## config.mk

```make
export PLATFORM = ihp-sg13g2
export DESIGN_NAME = prio_enc_rr
export DESIGN_NICKNAME = d
export VERILOG_FILES = /design/src/rtl/prio_enc_rr.sv
export SDC_FILE = /design/constraint.sdc
export NUM_CORES = 1
export LEC_CHECK = 0
export ABC_CLOCK_PERIOD_IN_PS = 2400
export BUFFER_PORTS_ARGS = -buffer_cell sg13g2_buf_2
export CAP_MARGIN = 10
export CORE_UTILIZATION = 57
export DETAILED_ROUTE_END_ITERATION = 7
export GPL_TIMING_DRIVEN = 0
export PLACE_DENSITY = 0.78
export REMOVE_ABC_BUFFERS = 1
export SLEW_MARGIN = 15
export SYNTH_ARGS = -nofsm -noshare
export SYNTH_HDL_FRONTEND = slang
export SYNTH_SLANG_ARGS = --single-unit
```

## constraint.sdc

```tcl
create_clock -name clk -period 2.4 [get_ports clk]
set_clock_uncertainty 0.15 [all_clocks]
set_input_delay 0.48 -clock clk [delete_from_list [all_inputs] [get_ports clk]]
set_output_delay 0.48 -clock clk [all_outputs]
set_load 0.02 [all_outputs]
```

## src/rtl/prio_enc_rr.sv

```systemverilog
// Priority encoder with fixed or round-robin arbitration and a registered,
// ready/valid handshaked output index.
// Optional multi-hot capture counter: define PRIO_ENC_ERR_CNT_EN to enable
// err_cnt; otherwise err_cnt is tied to zero.
module prio_enc_rr #(
   parameter int N = 8,
   parameter int W = $clog2(N)
) (
   input  logic         clk,
   input  logic         rst,
   input  logic [N-1:0] a,
   input  logic         mode,
   input  logic         y_ready,
   output logic [W-1:0] y,
   output logic         valid,
   output logic         multi,
   output logic [7:0]   err_cnt
);

   typedef enum logic {IDLE = 1'b0, HOLD = 1'b1} state_t;

   state_t       state_q, state_d;
   logic [W-1:0] y_q, ptr_q, ptr_d;
   logic         multi_q;

   logic         hs;        // consumer accepts the held index this cycle
   logic         cap;       // a new index is captured this cycle
   logic         any_req;
   logic         multi_d;
   logic [W-1:0] ptr_wrap;  // y_q + 1 modulo N
   logic [W-1:0] ptr_eff;   // pointer the round-robin scan starts from
   logic [W-1:0] fix_idx, rr_idx, sel_idx;
   logic         rr_hit;
   int           rr_j;

   assign any_req = |a;
   assign hs      = (state_q == HOLD) && y_ready;
   assign cap     = any_req && ((state_q == IDLE) || hs);
   // Clearing the lowest set bit leaves something only if two or more were set.
   assign multi_d = |(a & (a - N'(1)));

   assign ptr_wrap = (y_q == W'(N - 1)) ? '0 : y_q + W'(1);
   // A back-to-back capture must already see the pointer advanced by the
   // handshake happening in the same cycle.
   assign ptr_eff  = hs ? ptr_wrap : ptr_q;
   assign ptr_d    = hs ? ptr_wrap : ptr_q;

   // Fixed priority: last set bit in ascending scan is the highest index.
   always_comb begin
      fix_idx = '0;
      for (int i = 0; i < N; i++) begin
         if (a[i]) fix_idx = W'(i);
      end
   end

   // Round-robin: first set bit scanning from ptr_eff upward with wrap at N.
   always_comb begin
      rr_idx = '0;
      rr_hit = 1'b0;
      rr_j   = 0;
      for (int k = 0; k < N; k++) begin
         rr_j = int'(ptr_eff) + k;
         if (rr_j >= N) rr_j = rr_j - N;
         if (!rr_hit && a[rr_j]) begin
            rr_hit = 1'b1;
            rr_idx = W'(rr_j);
         end
      end
   end

   assign sel_idx = mode ? rr_idx : fix_idx;

   // State register.
   always_ff @(posedge clk or posedge rst) begin
      if (rst) state_q <= IDLE;
      else     state_q <= state_d;
   end

   // Next-state logic: hold until accepted, refill immediately if requests remain.
   always_comb begin
      state_d = state_q;
      case (state_q)
         IDLE:    if (any_req) state_d = HOLD;
         HOLD:    if (y_ready && !any_req) state_d = IDLE;
         default: state_d = IDLE;
      endcase
   end

   // Output decode from state.
   always_comb begin
      valid = (state_q == HOLD);
   end

   // Captured index, multi-hot flag and round-robin pointer.
   always_ff @(posedge clk or posedge rst) begin
      if (rst) begin
         y_q     <= '0;
         multi_q <= 1'b0;
         ptr_q   <= '0;
      end else begin
         ptr_q <= ptr_d;
         if (cap) begin
            y_q     <= sel_idx;
            multi_q <= multi_d;
         end
      end
   end

   assign y     = y_q;
   assign multi = multi_q;

`ifdef PRIO_ENC_ERR_CNT_EN
   logic [7:0] err_q;

   // Saturating count of multi-hot captures.
   always_ff @(posedge clk or posedge rst) begin
      if (rst)                                   err_q <= '0;
      else if (cap && multi_d && err_q != 8'hFF) err_q <= err_q + 8'd1;
   end

   assign err_cnt = err_q;
`else
   assign err_cnt = 8'd0;
`endif

endmodule

```

==> flow_summary.toml, run 1 <==
[placement]
port_buffers = 16
gp_congestion = 0.522
dpl-instance-area_um2 = 3200
pre_cts_ws_ns = -0.476
dp_hpwl_mm = 5.71

[die]
fp.coreArea_um2 = 5240
dieHeight_um = 108
initial_core_util_pct = 58.6
nWellTaps = 0
die_x_um = 108
row_count = 19
io_pins = 25
die_area_um2 = 11800

[critical_path]
path_class = "primary input to flip-flop"
cp-end-kind = "flip-flop"
crit_required_ns = 2.27
start_kind = "primary input"
critPathArrivalTime_ns = 2.18
crit_fanout = 8

[power_and_ir_drop]
p_total_uw = 1670
powerDensity_nw_per_um2 = 488
ir_worst_vdd_mv = 3.58
p_leak_uw = 0.134

[final_layout]
diodes = 0
area_growth_pct = 11.1
final_nets = 291
post_route_cells_drive_above_1_share_pct = 14.1
post-route-util_pct = 65.1
fillCellCount = 273
fin_area_um2 = 3410

[timing]
fmax_mhz = 433
relSlewSlack_pct = 87.8
rsz0062_at_grt = "no"
setup_viol = 0
tightest_slew_ns = 0.305
whs_ns = 0.172
finalHoldViolCount = 0
period_minus_slack_ns = 2.31
finalWorstSetupSlack_ns = 0.0885
drv_fanout = 0
min_period_over_period_pct = 96.3
slew_viol_final = 0

[global_routing]
grt_pass1_wl_mm = 11.3
grt_max_degree = 9
grt_pass1_vias = 1731
globalRoute.totalOverflow = 0
track_usage_pct = 8.33
antenna_found_initial = 0

[clocking]
clk_path_buf_depth = 2
clock_latency_ns = 0.16
clock-sinks = 8
root_buffer = "buf_4"
cts_tree = "built"
cts-htree-levels = 1
cts_buffers = 3
ctsHoldBuffers = 0
clkTransAtPathRegs_ns = 0.03

[logic_synthesis]
ys_types = 37
synth_ff_type = "dfrbpq_1"
synth_seq_cells = 8
seq_area_frac_synth_pct = 12.8
synthCells = 235
avgSynthCellArea_um2 = 13.1
syn_area_um2 = 3070
ys_warn_count = 1

[routing]
drtIter0Drc = 158
avgRoutedWirePerCell_um = 26.8
totalWireLength_mm = 7.42
final_antenna_net_count = 0
viasPerCell = 6.73
vias = 1864
route.detailed.drc = 0
first_pass_iters = 4

[outcome]
status = "completed"

[worst_hold_path]
hold_path_class = "flip-flop to flip-flop"

[run]
max_cap_violations = 0
[worst max-delay path: stages]
cell and delay, ns:
buf_4 0.08, nand2_2 0.07, buf_8 0.10, mux2_2 0.19, inv_8 0.05, buf_8 0.08
mux4_1 0.22, a221oi_1 0.17, buf_2 0.12, and2_2 0.14, a221oi_1 0.08, a21o_1 0.15
mux2_1 0.12, a221oi_1 0.13
[state kept, by name, indices dropped and copies added (netlist names)]
name	cells
ptr_q	3
y	3
multi	1
valid	1
[layout make-up]
cell class              instances  area [um^2]  share of cell area [%]
flip-flops and latches          8          392                    11.5
clock buffers                   3         43.5                    1.28
tie cells                       8         58.1                    1.70
multi-input cells             179         2260                    66.2
repair buffers                 62          546                    16.0
inverters                      17          112                    3.30
[cell usage in the layout (no fill, tap or decap), types with 2 or more instances in the layout]
cell type	Yosys	layout
a21o_1	5	4
a21oi_1	23	23
a221oi_1	5	5
a22oi_1	5	5
and2_1	5	4
and2_2	1	2
and3_1	2	2
buf_1	20	37
buf_2	4	19
buf_4	2	7
buf_8	4	2
dfrbpq_1	8	8
inv_1	14	14
mux2_1	12	11
mux2_2	2	3
mux4_1	15	15
nand2_1	17	17
nand2b_1	2	2
nand3_1	11	11
nand3b_1	2	2
nand4_1	2	2
nor2_1	28	28
nor2b_1	4	4
nor3_1	3	3
nor4_1	3	3
o21ai_1	16	16
or2_1	3	3
tielo	1	8
xnor2_1	4	4
xor2_1	5	5
[synthesized netlist by cell type, types with 2 or more instances]
| library cell | count | area, um^2 |
|---|---|---|
| mux4_1 | 15 | 572 |
| a22oi_1 | 5 | 54.2 |
| nand2b_1 | 2 | 18.1 |
| nand2_1 | 17 | 123 |
| xor2_1 | 5 | 72.6 |
| o21ai_1 | 16 | 145 |
| nor2b_1 | 4 | 36.3 |
| nand4_1 | 2 | 21.8 |
| inv_1 | 14 | 76.2 |
| dfrbpq_1 | 8 | 392 |
| and2_1 | 5 | 45.4 |
| a21o_1 | 5 | 63.5 |
| or2_1 | 3 | 27.2 |
| nor2_1 | 28 | 203 |
| nor3_1 | 3 | 27.2 |
| nand3_1 | 11 | 99.8 |
| a221oi_1 | 5 | 72.6 |
| buf_2 | 4 | 36.3 |
| nor4_1 | 3 | 32.7 |
| and3_1 | 2 | 25.4 |
| buf_8 | 4 | 94.3 |
| a21oi_1 | 23 | 209 |
| nand3b_1 | 2 | 25.4 |
| xnor2_1 | 4 | 58.1 |
| mux2_1 | 12 | 218 |
| buf_4 | 2 | 29.0 |
| mux2_2 | 2 | 39.9 |
| buf_1 | 20 | 145 |
[path summary, 6_finish.rpt]
check	startpoint	end	slack, ns	cells past startpoint
hold / removal	multi	multi	0.17	1
min in group asynchronous	rst	y[1]	0.53	2
hold reg to reg	multi	multi	0.17	1
max in group asynchronous	rst	valid	1.54	2
setup / recovery	y_ready	y[1]	0.09	14
setup reg to reg	y[1]	y[1]	0.13	13
[where the power goes]
group	switching, uW	internal (uW)
registers	47.8	235
clock network	27.2	45.6
logic	635	676
total	710	957
[layer usage]
metal	wire, um	track usage (%)
Metal3	3290	12.6
Metal4	569	0
Metal2	3550	22.0
Metal5	0	0
[cell families (layout without fill, tap and decap cells)]
group | Yosys count | count (layout) | share of synthesized area [%]
buffers and inverters | 47 | 82 | 13.6
AND/OR/NAND/NOR | 87 | 87 | 24.5
AO/OA/AOI/OAI | 54 | 54 | 17.7
XOR/XNOR | 9 | 9 | 4.25
multiplexers | 29 | 29 | 27.0
other | 1 | 8 | 0.236
flip-flops | 8 | 8 | 12.8
[what timing repair did]
| action | 4_1_cts | 5_1_grt |
|---|---|---|
| hold endpoints to repair | 0 | 0 |
| pin swaps | 2 | 2 |
| resized for setup | 10 | 8 |
| setup buffers | 8 | 8 |
| setup endpoints to repair | 3 | 3 |
[through the flow]
step                      setup TNS, ns  cells
after floorplan                       0    212
after global placement           -0.614    228
after detailed placement          -1.39    260
after CTS                             0    270
after global routing                  0    277
final                                 0    277
(Power assumes the default switching activity.)
==> run 2, diff against run 1 <==
--- a/config.mk
+++ b/config.mk
@@ -5,11 +5,12 @@
 export SDC_FILE = /design/constraint.sdc
 export NUM_CORES = 1
 export LEC_CHECK = 0
-export ABC_CLOCK_PERIOD_IN_PS = 2400
+export ABC_CLOCK_PERIOD_IN_PS = 2600
 export BUFFER_PORTS_ARGS = -buffer_cell sg13g2_buf_2
 export CAP_MARGIN = 10
 export CORE_UTILIZATION = 57
 export DETAILED_ROUTE_END_ITERATION = 7
+export GPL_ROUTABILITY_DRIVEN = 0
 export GPL_TIMING_DRIVEN = 0
 export PLACE_DENSITY = 0.78
 export REMOVE_ABC_BUFFERS = 1
==> constraint.sdc (replaced) <==
create_clock -name clk -period 2.6 [get_ports clk]
set_clock_uncertainty 0.15 [all_clocks]
set_input_delay 0.52 -clock clk [delete_from_list [all_inputs] [get_ports clk]]
set_output_delay 0.52 -clock clk [all_outputs]
set_load 0.02 [all_outputs]
==> flow_summary.toml, run 2 (synthesized netlist as in run 1, its figures left out) <==
[critical_path]
timing.rr.end = "y[1]"
crit_fanout = 8
crit_start = "y_ready"
r2r_cells = 12
path_class = "primary input to flip-flop"
critPathArrivalTime_ns = 2.39
cp-end-kind = "flip-flop"
crit_end = "y[1]"
crit_required_ns = 2.47
r2r-start = "y[1]"
start_kind = "primary input"
r2r_slack_ns = 0.15

[routing]
final_antenna_net_count = 0
avgRoutedWirePerCell_um = 27.0
first_pass_iters = 4
totalWireLength_mm = 7.34
drtIter0Drc = 121
vias = 1841
route.detailed.drc = 0
viasPerCell = 6.77

[clocking]
root_buffer = "buf_4"
clkTransAtPathRegs_ns = 0.03
cts-htree-levels = 1
cts_tree = "built"
cts_buffers = 3
clk_path_buf_depth = 2
clock-sinks = 8
clock_latency_ns = 0.16

[final_layout]
post_route_cells_drive_above_1_share_pct = 12.5
diodes = 0
fillCellCount = 278
final_common_cell = "buf_1"
final_nets = 286
final_cell_mix = "buf_1 (36), nor2_1 (28), a21oi_1 (23)"
area_growth_pct = 8.33

[timing]
period_minus_slack_ns = 2.52
relSlewSlack_pct = 88.0
drv_fanout = 0
setup_tns_ns = 0
slew_viol_final = 0
whs_ns = 0.172
finalHoldViolCount = 0
min_period_over_period_pct = 96.8
fmax_mhz = 397
setup_viol = 0
tightest_slew_ns = 0.301

[global_routing]
globalRoute.totalOverflow = 0
grt_pass1_wl_mm = 11.1
grt_pass1_vias = 1718
antenna_found_initial = 0
grt_max_degree = 9
track_usage_pct = 8.20

[power_and_ir_drop]
powerDensity_nw_per_um2 = 448
p_leak_uw = 0.137
ir_worst_vdd_mv = 3.63
p_total_uw = 1490

[placement]
dp_hpwl_mm = 5.71
port_buffers = 16

[run]
max_cap_violations = 0

[die]
initial_core_util_pct = 58.6
fp.coreArea_um2 = 5240
io_pins = 25
dieHeight_um = 108
row_count = 19
die_area_um2 = 11800
die_x_um = 108
nWellTaps = 0

[worst_hold_path]
hold_path_class = "flip-flop to flip-flop"

[outcome]
status = "completed"
-- run 2: cell type report --
| cell class | instances | area (um^2) | area share, % |
|---|---|---|---|
| Clock buffer | 3 | 43.5 | 1.31 |
| Multi-Input combinational cell | 179 | 2260 | 67.9 |
| Sequential cell | 8 | 392 | 11.8 |
| Inverter | 17 | 112 | 3.38 |
| Timing Repair Buffer | 57 | 463 | 13.9 |
| Tie cell | 8 | 58.1 | 1.74 |
-- run 2: metrics by stage --
stage	instances	util [%]	setup WS, ns	instance area, um^2
3_5_place_dp	260	61.0	-0.316	3200
4_1_cts	264	62.2	0.0118	3260
3_3_place_gp	228	56.5	-0.134	2960
6_report	272	63.5	0.0832	3330
5_1_grt	272	63.5	-0.0174	3330
2_1_floorplan	212	-	0.311	2820
-- run 2: routing by layer --
| metal | global-route usage, % | wire [um] | vias to the layer above |
|---|---|---|---|
| Metal2 | 21.1 | 3580 | 848 |
| Metal5 | 0 | 0 | - |
| Metal3 | 12.6 | 3290 | 82 |
| Metal4 | 0.285 | 475 | 0 |
| Metal1 | - | - | 911 |
-- run 2: worst min path at each step --
stage / start / to / slack, ns / depth (start not counted)
floorplan: multi / multi / 0.21 / 1
global placement: multi / multi / 0.16 / 1
finish: multi / multi / 0.17 / 1
CTS: multi / multi / 0.17 / 1
global route: multi / multi / 0.19 / 1
detailed placement: multi / multi / 0.16 / 1
-- run 2: critical path: stages --
cell and delay, ns:
buf_2 0.09, nand2_2 0.05, buf_4 0.12, mux2_2 0.23, inv_8 0.05, buf_2 0.14
mux4_1 0.25, a221oi_1 0.25, and2_2 0.21, a221oi_1 0.08, a21o_1 0.15, mux2_1 0.12
a221oi_1 0.13
-- run 2: power by group --
| part | switching, uW | internal, uW | total (uW) |
|---|---|---|---|
| Clock | 25.4 | 42.1 | 67.6 |
| Combinational | 587 | 584 | 1170 |
| Sequential | 34.5 | 217 | 251 |
-- run 2: what timing repair did --
item | 4_1_cts | 5_1_grt
gates resized for setup | 6 | 3
hold buffers | 0 | 0
pin swaps | 0 | 2
endpoints found under the setup margin | 3 | 3
setup buffers | 1 | 9
endpoints found under the hold margin | 0 | 0
==> run 3, diff against run 2 <==
--- a/config.mk
+++ b/config.mk
@@ -5,14 +5,16 @@
 export SDC_FILE = /design/constraint.sdc
 export NUM_CORES = 1
 export LEC_CHECK = 0
-export ABC_CLOCK_PERIOD_IN_PS = 2600
+export ABC_AREA = 1
+export ABC_CLOCK_PERIOD_IN_PS = 2800
 export BUFFER_PORTS_ARGS = -buffer_cell sg13g2_buf_2
 export CAP_MARGIN = 10
-export CORE_UTILIZATION = 57
+export CORE_AREA = 18 18 81 84
 export DETAILED_ROUTE_END_ITERATION = 7
+export DIE_AREA = 0 0 99 102
 export GPL_ROUTABILITY_DRIVEN = 0
 export GPL_TIMING_DRIVEN = 0
-export PLACE_DENSITY = 0.78
+export PLACE_DENSITY = 0.75
 export REMOVE_ABC_BUFFERS = 1
 export SLEW_MARGIN = 15
 export SYNTH_ARGS = -nofsm -noshare
==> constraint.sdc (replaced) <==
create_clock -name clk -period 2.8 [get_ports clk]
set_clock_uncertainty 0.15 [all_clocks]
set_input_delay 0.56 -clock clk [delete_from_list [all_inputs] [get_ports clk]]
set_output_delay 0.56 -clock clk [all_outputs]
set_load 0.02 [all_outputs]
==> flow_summary.toml, run 3 <==
[logic_synthesis]
synth.area.top_cells = "nand2_1 (20%), dfrbpq_1 (19%), nand3_1 (9.7%), nor2_1 (8.1%), o21ai_1 (6.6%)"
synth_ff_type = "dfrbpq_1"
yosysMostFrequentCell = "nand2_1"
yosys.area.top_type = "nand2_1"
avgSynthCellArea_um2 = 9.93
synthCells = 207
ys_warn_count = 1
ys_types = 27
synth_common_cells = "nand2_1 (57), nor2_1 (23), inv_1 (22), nand3_1 (22), o21ai_1 (15)"
seq_area_frac_synth_pct = 19.1
yosysTopAreaCellShare_pct = 20.1
synth_seq_cells = 8
syn_area_um2 = 2060

[die]
dieHeight_um = 102
nWellTaps = 0
die_x_um = 99
io_pins = 25
fp.coreArea_um2 = 4010
row_count = 17
die_area_um2 = 10100
initial_core_util_pct = 51.3

[global_routing]
grt_max_degree = 9
globalRoute.totalOverflow = 0
antenna_found_initial = 0
grt_pass1_vias = 1162
grt_pass1_wl_mm = 6.37
track_usage_pct = 5.59

[timing]
rsz0062_at_grt = "no"
relSlewSlack_pct = 90.8
setup_viol = 0
drv_fanout = 0
finalWorstSetupSlack_ns = 0.304
min_period_over_period_pct = 89.1
period_minus_slack_ns = 2.50
fmax_mhz = 401
slew_viol_final = 0
finalHoldViolCount = 0
setup_tns_ns = 0
tightest_slew_ns = 0.231

[final_layout]
final_cell_mix = "nand2_1 (57), nor2_1 (23), inv_1 (22), nand3_1 (22), buf_2 (19)"
fin_area_um2 = 2230
final_nets = 241
final_common_cell = "nand2_1"
post_route_cells_drive_above_1_share_pct = 14.5
post-route-util_pct = 55.6
area_growth_pct = 8.38
diodes = 0

[critical_path]
start_kind = "primary input"
crit_required_ns = 2.68
crit_fanout = 8
path_class = "primary input to flip-flop"
r2r_slack_ns = 0.50
r2r-start = "y[0]"
crit_start = "y_ready"
critPathArrivalTime_ns = 2.37
cp-end-kind = "flip-flop"

[worst_hold_path]
hold_path_class = "flip-flop to flip-flop"
holdCritStartpoint = "multi"

[clocking]
ctsHoldBuffers = 0
cts-htree-levels = 1
clock_latency_ns = 0.15
cts_resized = 0
postCtsSetupRepairBufs = 0
clkTransAtPathRegs_ns = 0.04
clock-sinks = 8
cts_tree = "built"
root_buffer = "buf_2"
cts_buffers = 3
clk_path_buf_depth = 2

[power_and_ir_drop]
p_leak_uw = 0.116
p_clk_share_pct = 4.8
swShare_pct = 50.6
ir_worst_vdd_mv = 6.71
intPower_uw = 464
power_switching_uw = 476
combinationalPowerShare_pct = 71.7
powerDensity_nw_per_um2 = 422
seqPwrFrac_pct = 23.5

[run]
max_cap_violations = 0

[routing]
drtIter0Drc = 75
first_pass_iters = 4
route.detailed.drc = 0
viasPerCell = 5.48
vias = 1245
avgRoutedWirePerCell_um = 17.0
totalWireLength_mm = 3.85
final_antenna_net_count = 0

[outcome]
status = "completed"

[placement]
pre_cts_ws_ns = 0.194
dp_hpwl_mm = 3.30
dpl-instance-area_um2 = 2200
port_buffers = 16
[run 3: changes by cell type after synthesis, sizes merged, moves of 7 or more]
cell and change:
buf -21, inv +7, a21oi -11, mux4 -15, nand2 +45, mux2 -13
nand3 +11
[run 3: final timing paths]
kind | cells after the start | to
max | 18 | y[0]
min | 1 | multi
max reg2reg | 17 | y[0]
min reg2reg | 1 | multi
max in group asynchronous | 2 | y[2]
min in group asynchronous | 2 | y[1]
[run 3: logic make-up (layout without fill, tap and decap cells)]
group | Yosys count | after routing | synth area share [%]
AO/OA/AOI/OAI | 28 | 28 | 13.2
multiplexers | 1 | 1 | 0.883
XOR/XNOR | 6 | 6 | 4.24
other | 1 | 8 | 0.353
AND/OR/NAND/NOR | 130 | 130 | 52.3
buffers and inverters | 33 | 46 | 10.1
flip-flops | 8 | 8 | 19.1
[run 3: layout make-up]
type,instances,area (um^2)
Sequential cell,8,392
Clock buffer,3,27.2
Timing Repair Buffer,19,167
Inverter,24,134
Tie cell,8,58.1
Multi-Input combinational cell,165,1450
Fill cell,260,1780
[run 3: layer usage]
metal / share of wire, % / track usage (%) / wire length (um) / vias up
Metal5: 0 / 0 / 0 / -
Metal4: 2.4 / 0 / 94 / 0
Metal3: 43 / 8.51 / 1650 / 25
Metal2: 55 / 14.4 / 2110 / 528
Metal1: - / - / - / 692
[run 3: critical path: stages]
cell and delay, ns:
buf_2 0.08, nand3_1 0.14, nand2_2 0.06, buf_1 0.12
buf_1 0.14, buf_1 0.17, nand2_1 0.08, o21ai_1 0.07
nand2_1 0.07, nand2_1 0.07, nor2_1 0.06, a21oi_1 0.16
nand4_1 0.21, nor2b_1 0.09, a21oi_1 0.08, nand2_1 0.04
nand3_1 0.09, a21oi_1 0.08
[run 3: metrics by stage]
| step | hold slack (ns) | std cells | total power, uW |
|---|---|---|---|
| 2_1_floorplan | 0.160 | 205 | 753 |
| 3_3_place_gp | 0.160 | 221 | 881 |
| 3_5_place_dp | 0.167 | 224 | 891 |
| 4_1_cts | 0.180 | 227 | 939 |
| 5_1_grt | 0.199 | 227 | 1050 |
| 6_report | 0.172 | 227 | 940 |
[run 3: power groups by stage]
| stage | registers [uW] | clock network [uW] | logic [uW] |
|---|---|---|---|
| final | 221 | 45.2 | 674 |
| after global routing | 226 | 52.1 | 772 |
| after CTS | 221 | 45.9 | 672 |
| after detailed placement | 223 | 0 | 669 |
| after global placement | 222 | 0 | 659 |
| after floorplan | 229 | 0 | 524 |
